### src/rtl/aes_pkg.sv
// Shared AES definitions: state geometry, FSM encodings and the column-major byte index helper.
package aes_pkg;

  localparam int AES_STATE_W = 128;
  localparam int AES_NB      = 4;

  typedef enum logic [1:0] {
    IDLE  = 2'd0,
    SHIFT = 2'd1,
    DONE  = 2'd2
  } fsm_e;

  // Column-major layout: byte k sits at row k%4, column k/4.
  function automatic int byte_idx(input int r, input int c);
    return 4 * c + r;
  endfunction

endpackage

### src/rtl/aes_row_rotr.sv
// One state row, rotated right by one byte position when enabled; passes the row through otherwise.
module aes_row_rotr #(
  parameter int BYTE_W = 8,
  parameter int NCOL   = 4
) (
  input  logic                   en,
  input  logic [BYTE_W*NCOL-1:0] row_in,
  output logic [BYTE_W*NCOL-1:0] row_out
);

  // Column 0 occupies the top byte, so a right rotation moves the low byte to the top.
  always_comb begin
    if (en) begin
      row_out = {row_in[BYTE_W-1:0], row_in[BYTE_W*NCOL-1:BYTE_W]};
    end else begin
      row_out = row_in;
    end
  end

endmodule

### src/rtl/inv_shift_rows.sv
// AES InvShiftRows: latches a state on start, rotates rows right over three clocks, holds result with done.
module inv_shift_rows
  import aes_pkg::*;
#(
  parameter int BYTE_W = 8,
  parameter int NCOL   = 4
) (
  input  logic                   clk,
  input  logic                   rst,
  input  logic                   enableInvShiftRows,
  input  logic [0:AES_STATE_W-1] state,
  output logic [0:AES_STATE_W-1] stateOut,
  output logic                   invShiftRowsDone,
  output logic                   invShiftRowsBusy,
  output logic [1:0]             dbg_state
);

  localparam int ROW_W = BYTE_W * NCOL;

  // Handshake: enableInvShiftRows is a start request accepted on a rising edge whenever the
  // block is not busy (IDLE or DONE); requests while busy are dropped. invShiftRowsDone
  // marks stateOut valid and stays high until the next accepted start or reset.

  fsm_e                   fsm_q, fsm_d;
  logic [1:0]             step_q, step_d;
  logic [0:AES_STATE_W-1] work_q, work_d;
  logic [0:AES_STATE_W-1] out_q, out_d;
  logic                   done_q, done_d;

  logic [ROW_W-1:0]       row_in  [AES_NB];
  logic [ROW_W-1:0]       row_out [AES_NB];
  logic [AES_NB-1:0]      row_en;
  logic [0:AES_STATE_W-1] work_rot;

  always_comb begin
    for (int r = 0; r < AES_NB; r++) begin
      row_in[r] = '0;
      for (int c = 0; c < NCOL; c++) begin
        row_in[r][(NCOL-1-c)*BYTE_W +: BYTE_W] = work_q[byte_idx(r, c)*BYTE_W +: BYTE_W];
      end
      // Row r needs r rotations in total, so it drops out once step reaches its index.
      row_en[r] = (fsm_q == SHIFT) && (r > int'(step_q));
    end
  end

  for (genvar gr = 0; gr < AES_NB; gr++) begin : g_row
    aes_row_rotr #(
      .BYTE_W (BYTE_W),
      .NCOL   (NCOL)
    ) u_rotr (
      .en      (row_en[gr]),
      .row_in  (row_in[gr]),
      .row_out (row_out[gr])
    );
  end

  always_comb begin
    work_rot = '0;
    for (int r = 0; r < AES_NB; r++) begin
      for (int c = 0; c < NCOL; c++) begin
        work_rot[byte_idx(r, c)*BYTE_W +: BYTE_W] = row_out[r][(NCOL-1-c)*BYTE_W +: BYTE_W];
      end
    end
  end

  always_comb begin
    fsm_d  = fsm_q;
    step_d = step_q;
    work_d = work_q;
    out_d  = out_q;
    done_d = done_q;
    case (fsm_q)
      IDLE, DONE: begin
        if (enableInvShiftRows) begin
          work_d = state;
          step_d = 2'd0;
          done_d = 1'b0;
          fsm_d  = SHIFT;
        end
      end
      SHIFT: begin
        work_d = work_rot;
        if (step_q == 2'd2) begin
          out_d  = work_rot;
          done_d = 1'b1;
          step_d = 2'd0;
          fsm_d  = DONE;
        end else begin
          step_d = step_q + 2'd1;
        end
      end
      default: begin
        fsm_d  = IDLE;
        step_d = 2'd0;
      end
    endcase
  end

  always_ff @(posedge clk) begin
    if (rst) begin
      fsm_q  <= IDLE;
      step_q <= 2'd0;
      work_q <= '0;
      out_q  <= '0;
      done_q <= 1'b0;
    end else begin
      fsm_q  <= fsm_d;
      step_q <= step_d;
      work_q <= work_d;
      out_q  <= out_d;
      done_q <= done_d;
    end
  end

  assign stateOut         = out_q;
  assign invShiftRowsDone = done_q;
  assign invShiftRowsBusy = (fsm_q == SHIFT);
  assign dbg_state        = fsm_q;

endmodule

### config.mk
export PLATFORM = asap7
export DESIGN_NAME = inv_shift_rows
export DESIGN_NICKNAME = d
export VERILOG_FILES = /design/src/rtl/aes_pkg.sv /design/src/rtl/aes_row_rotr.sv /design/src/rtl/inv_shift_rows.sv
export SDC_FILE = /design/constraint.sdc
export NUM_CORES = 1
export LEC_CHECK = 0
export BUFFER_PORTS_ARGS = -buffer_cell BUFx2_ASAP7_75t_R
export CAP_MARGIN = 20
export CORE_MARGIN = 2.5
export CORE_UTILIZATION = 40
export CORNER = WC
export DETAILED_ROUTE_END_ITERATION = 10
export PLACE_DENSITY = 0.67
export SYNTH_ARGS = -nofsm -noshare
export SYNTH_HDL_FRONTEND = slang
export SYNTH_HIERARCHICAL = 1
export SYNTH_MINIMUM_KEEP_SIZE = 0
export SYNTH_SLANG_ARGS = --single-unit
### constraint.sdc
# times in ps, capacitances in fF
create_clock -name clk -period 599 [get_ports clk]
set_input_delay 29.95 -clock clk [delete_from_list [all_inputs] [get_ports clk]]
set_output_delay 29.95 -clock clk [all_outputs]
set_load 5 [all_outputs]
==> results.sh <==
export IMPL_final_number_of_hold_violating_endpoints=0
export IMPL_boundaryPins=263
export IMPL_timing_hold_worst_class="in2reg"
export IMPL_grt_setup_unrepaired="no"
export IMPL_cp_endpoint="stateOut[75]"
export IMPL_worst_slew_margin_rel=-0.0788
export IMPL_yosys_area_top_type="DFFHQNx1"
export IMPL_grt_start_max_net_pins=133
export IMPL_routed_via_density=8.84
export IMPL_worst_pin_slew_ps=345
export IMPL_final_core_util=0.410
export IMPL_remaining_antenna_violation_count_after_routing=0
export IMPL_setup_worst_path_start="dbg_state[1]"
export IMPL_path_class="reg2reg"
export IMPL_min_period_ps=584
export IMPL_cts_clk_slew_worst_paths_ps=25
export IMPL_final_setup_viol_count=0
export IMPL_hpwlAfterDp_um=5400
export IMPL_tritoncts="built"
export IMPL_h_tree_depth=1
export IMPL_max_cap_violations=0
export IMPL_num_nets_final=2052
export IMPL_share_of_synthesized_area_occupied_by_flip_flops_and_latches=0.318
export IMPL_maxClockFrequency_ghz=1.71
export IMPL_most_common_layout_cells="BUFx2 (350), INVx1 (260), DFFHQNx1 (258)"
export IMPL_grt_pass1_wl_um=10400
export IMPL_chipWidth_um=29.5
export IMPL_first_global_vias=16000
export IMPL_crit_path_max_fanout=82
export IMPL_aggregate_global_route_resource_usage=0.0977
export IMPL_regToRegSetupSlack_ps=15
export IMPL_antenna_cells_inserted=0
export IMPL_area_growth_synth_to_final_pct=0.493
export IMPL_worstPathArrival_ps=680
export IMPL_routed_wire_length_per_instance_um=3.54
export IMPL_postSynthRegisterBits=261
export IMPL_numCtsBuffers=17
export IMPL_cts_sinks=261
export IMPL_drt_drc_violations_left=0
export IMPL_final_layout_size_suffix_gt1_frac=0.514
export IMPL_r2r_start="dbg_state[1]"
export IMPL_die_area_um2=868
export IMPL_gp_congestion=0.613
export IMPL_synth_warnings=36
export IMPL_detailroute_via_count=18600
export IMPL_finalCritPeriodShare=0.975
export IMPL_layout_commonest_cell="BUFx2"
export IMPL_ctsRootBufferMaster="BUFx8"
export IMPL_cp_required_ps=695
export IMPL_synth_top_area_share=0.318
export IMPL_ys_top_cells_by_area="DFFHQNx1 (32%), OA211x2 (8.8%), OA31x2 (7.0%)"
export IMPL_placeableCoreArea_um2=587
export IMPL_fill_cells=2921
export IMPL_netlist_area_um2=239
export IMPL_dr_first_iter_drc_count=646
export IMPL_syn_area_per_cell_um2=0.125
export IMPL_maxSlewViolCount=50
export IMPL_synthesis_instances=1908
export IMPL_drt_pass1_iter_count=4
export IMPL_category_of_the_worst_setup_path_launch_point="flip-flop"
export IMPL_final_setup_skew_ps=10.8
export IMPL_row_count=89
export IMPL_power_per_cell_area_nw_per_um2=4120
export IMPL_synthDistinctLibCells=24
export IMPL_timing_setup_tns_ps=0
export IMPL_worst_r2r_endpoint="stateOut[75]"
export IMPL_die_h_um=29.5
export IMPL_clock_tree_buffer_depth=3
export IMPL_worst_setup_path_end_kind="flip-flop"
export IMPL_status="complete, but fails checks"
export IMPL_effective_utilization_at_floorplan=0.408
export IMPL_violated_checks="max-slew violations"
export IMPL_grt_overflow=0
export IMPL_reg2regPathDepth=4
export IMPL_insertion_delay_ps=123
export IMPL_buffer_ports_inserted=262
export IMPL_p_leak_nw=3160
export IMPL_drt_total_wl_um=7470
export IMPL_power_ir_vdd_worst_mv=2.02
[kinds of logic after synthesis]
group                  synth area share
AND/OR/NAND/NOR                   0.161
buffers and inverters             0.215
other                          0.000183
flip-flops                        0.318
AO/OA/AOI/OAI                     0.306
[through the flow]
stage	std cells	hold slack [ps]	worst slack (ps)	total power, mW	cell area [µm²]
3_3_place_gp	2002	108	14.3	0.670	228
2_1_floorplan	1913	80.9	5.76	0.658	240
3_5_place_dp	2002	107	7.71	0.672	228
4_1_cts	2108	1.98	21.7	0.986	240
5_1_grt	2109	0.172	8.04	1.01	240
6_report	2109	3.19	14.8	0.991	240
[worst min path at each step]
stage,endpoint,slack (ps),depth (start not counted),start
floorplan,work_q[0],81,2,state[0]
global placement,work_q[107],108,3,state[107]
detailed placement,work_q[99],107,3,state[99]
CTS,work_q[99],2,4,state[99]
global route,work_q[90],0.2,4,state[90]
finish,work_q[107],3,4,state[107]
[layer usage]
| layer | wire [µm] | GRT usage | vias to the layer above |
|---|---|---|---|
| M2 | 2520 | 0.211 | 10100 |
| M3 | 3390 | 0.188 | 1721 |
| M6 | 0 | 0 | 2 |
| M5 | 387 | 0.0320 | 4 |
| M1 | - | - | 6573 |
| M4 | 1150 | 0.0452 | 259 |
| M7 | 13 | 0.00155 | - |
[Yosys cell counts]
cell type,instances
DFFHQNx1,261
INVx1,261
OA211x2,180
BUFx2,173
OA21x2,160
AND3x1,132
AND2x2,129
OR5x1,128
AO21x1,100
BUFx4f,78
OA31x2,77
BUFx3,63
BUFx6f,58
AO221x1,51
AO21x2,28
BUFx12f,15
INVx2,5
AND4x1,2
INVx4,2
AND2x4,1
AND4x2,1
NAND2x1,1
NAND2x2,1
TIELOx1,1
[where the power goes]
part / internal [mW] / total [mW] / switching, mW
Combinational: 0.105 / 0.228 / 0.121
Clock: 0.171 / 0.319 / 0.148
Sequential: 0.438 / 0.444 / 0.00603
Total: 0.713 / 0.991 / 0.275
[critical path, stage by stage, from the launching register on]
cell and delay [ps]:
DFFHQNx3 118, BUFx3 118, AND4x2 100, BUFx6f 61, OA211x2 79
[sequential cells by signal, indices dropped and copies added (netlist names)]
| signal | flops |
|---|---|
| stateOut | 128 |
| work_q | 128 |
| dbg_state | 2 |
| step_q | 2 |
| invShiftRowsDone | 1 |
[layout make-up]
cell class | count | area, µm² | area share
timing repair buffer | 376 | 28.6 | 0.119
sequential | 261 | 76.2 | 0.317
inverter | 268 | 12.1 | 0.0501
tie | 6 | 0.262 | 0.00109
multi-input combinational | 991 | 112 | 0.464
clock inverter | 3 | 0.248 | 0.00103
tap | 178 | 5.19 | 0.0216
clock buffer | 26 | 6.28 | 0.0261
[what timing repair did]
| item | CTS | global route |
|---|---|---|
| resized for setup | 1 | 1 |
| hold endpoints to repair | 77 | 1 |
| hold buffers | 77 | 1 |
| setup endpoints to repair | 1 | 3 |
| setup buffers | 0 | 0 |
(Power assumes the default switching activity.)
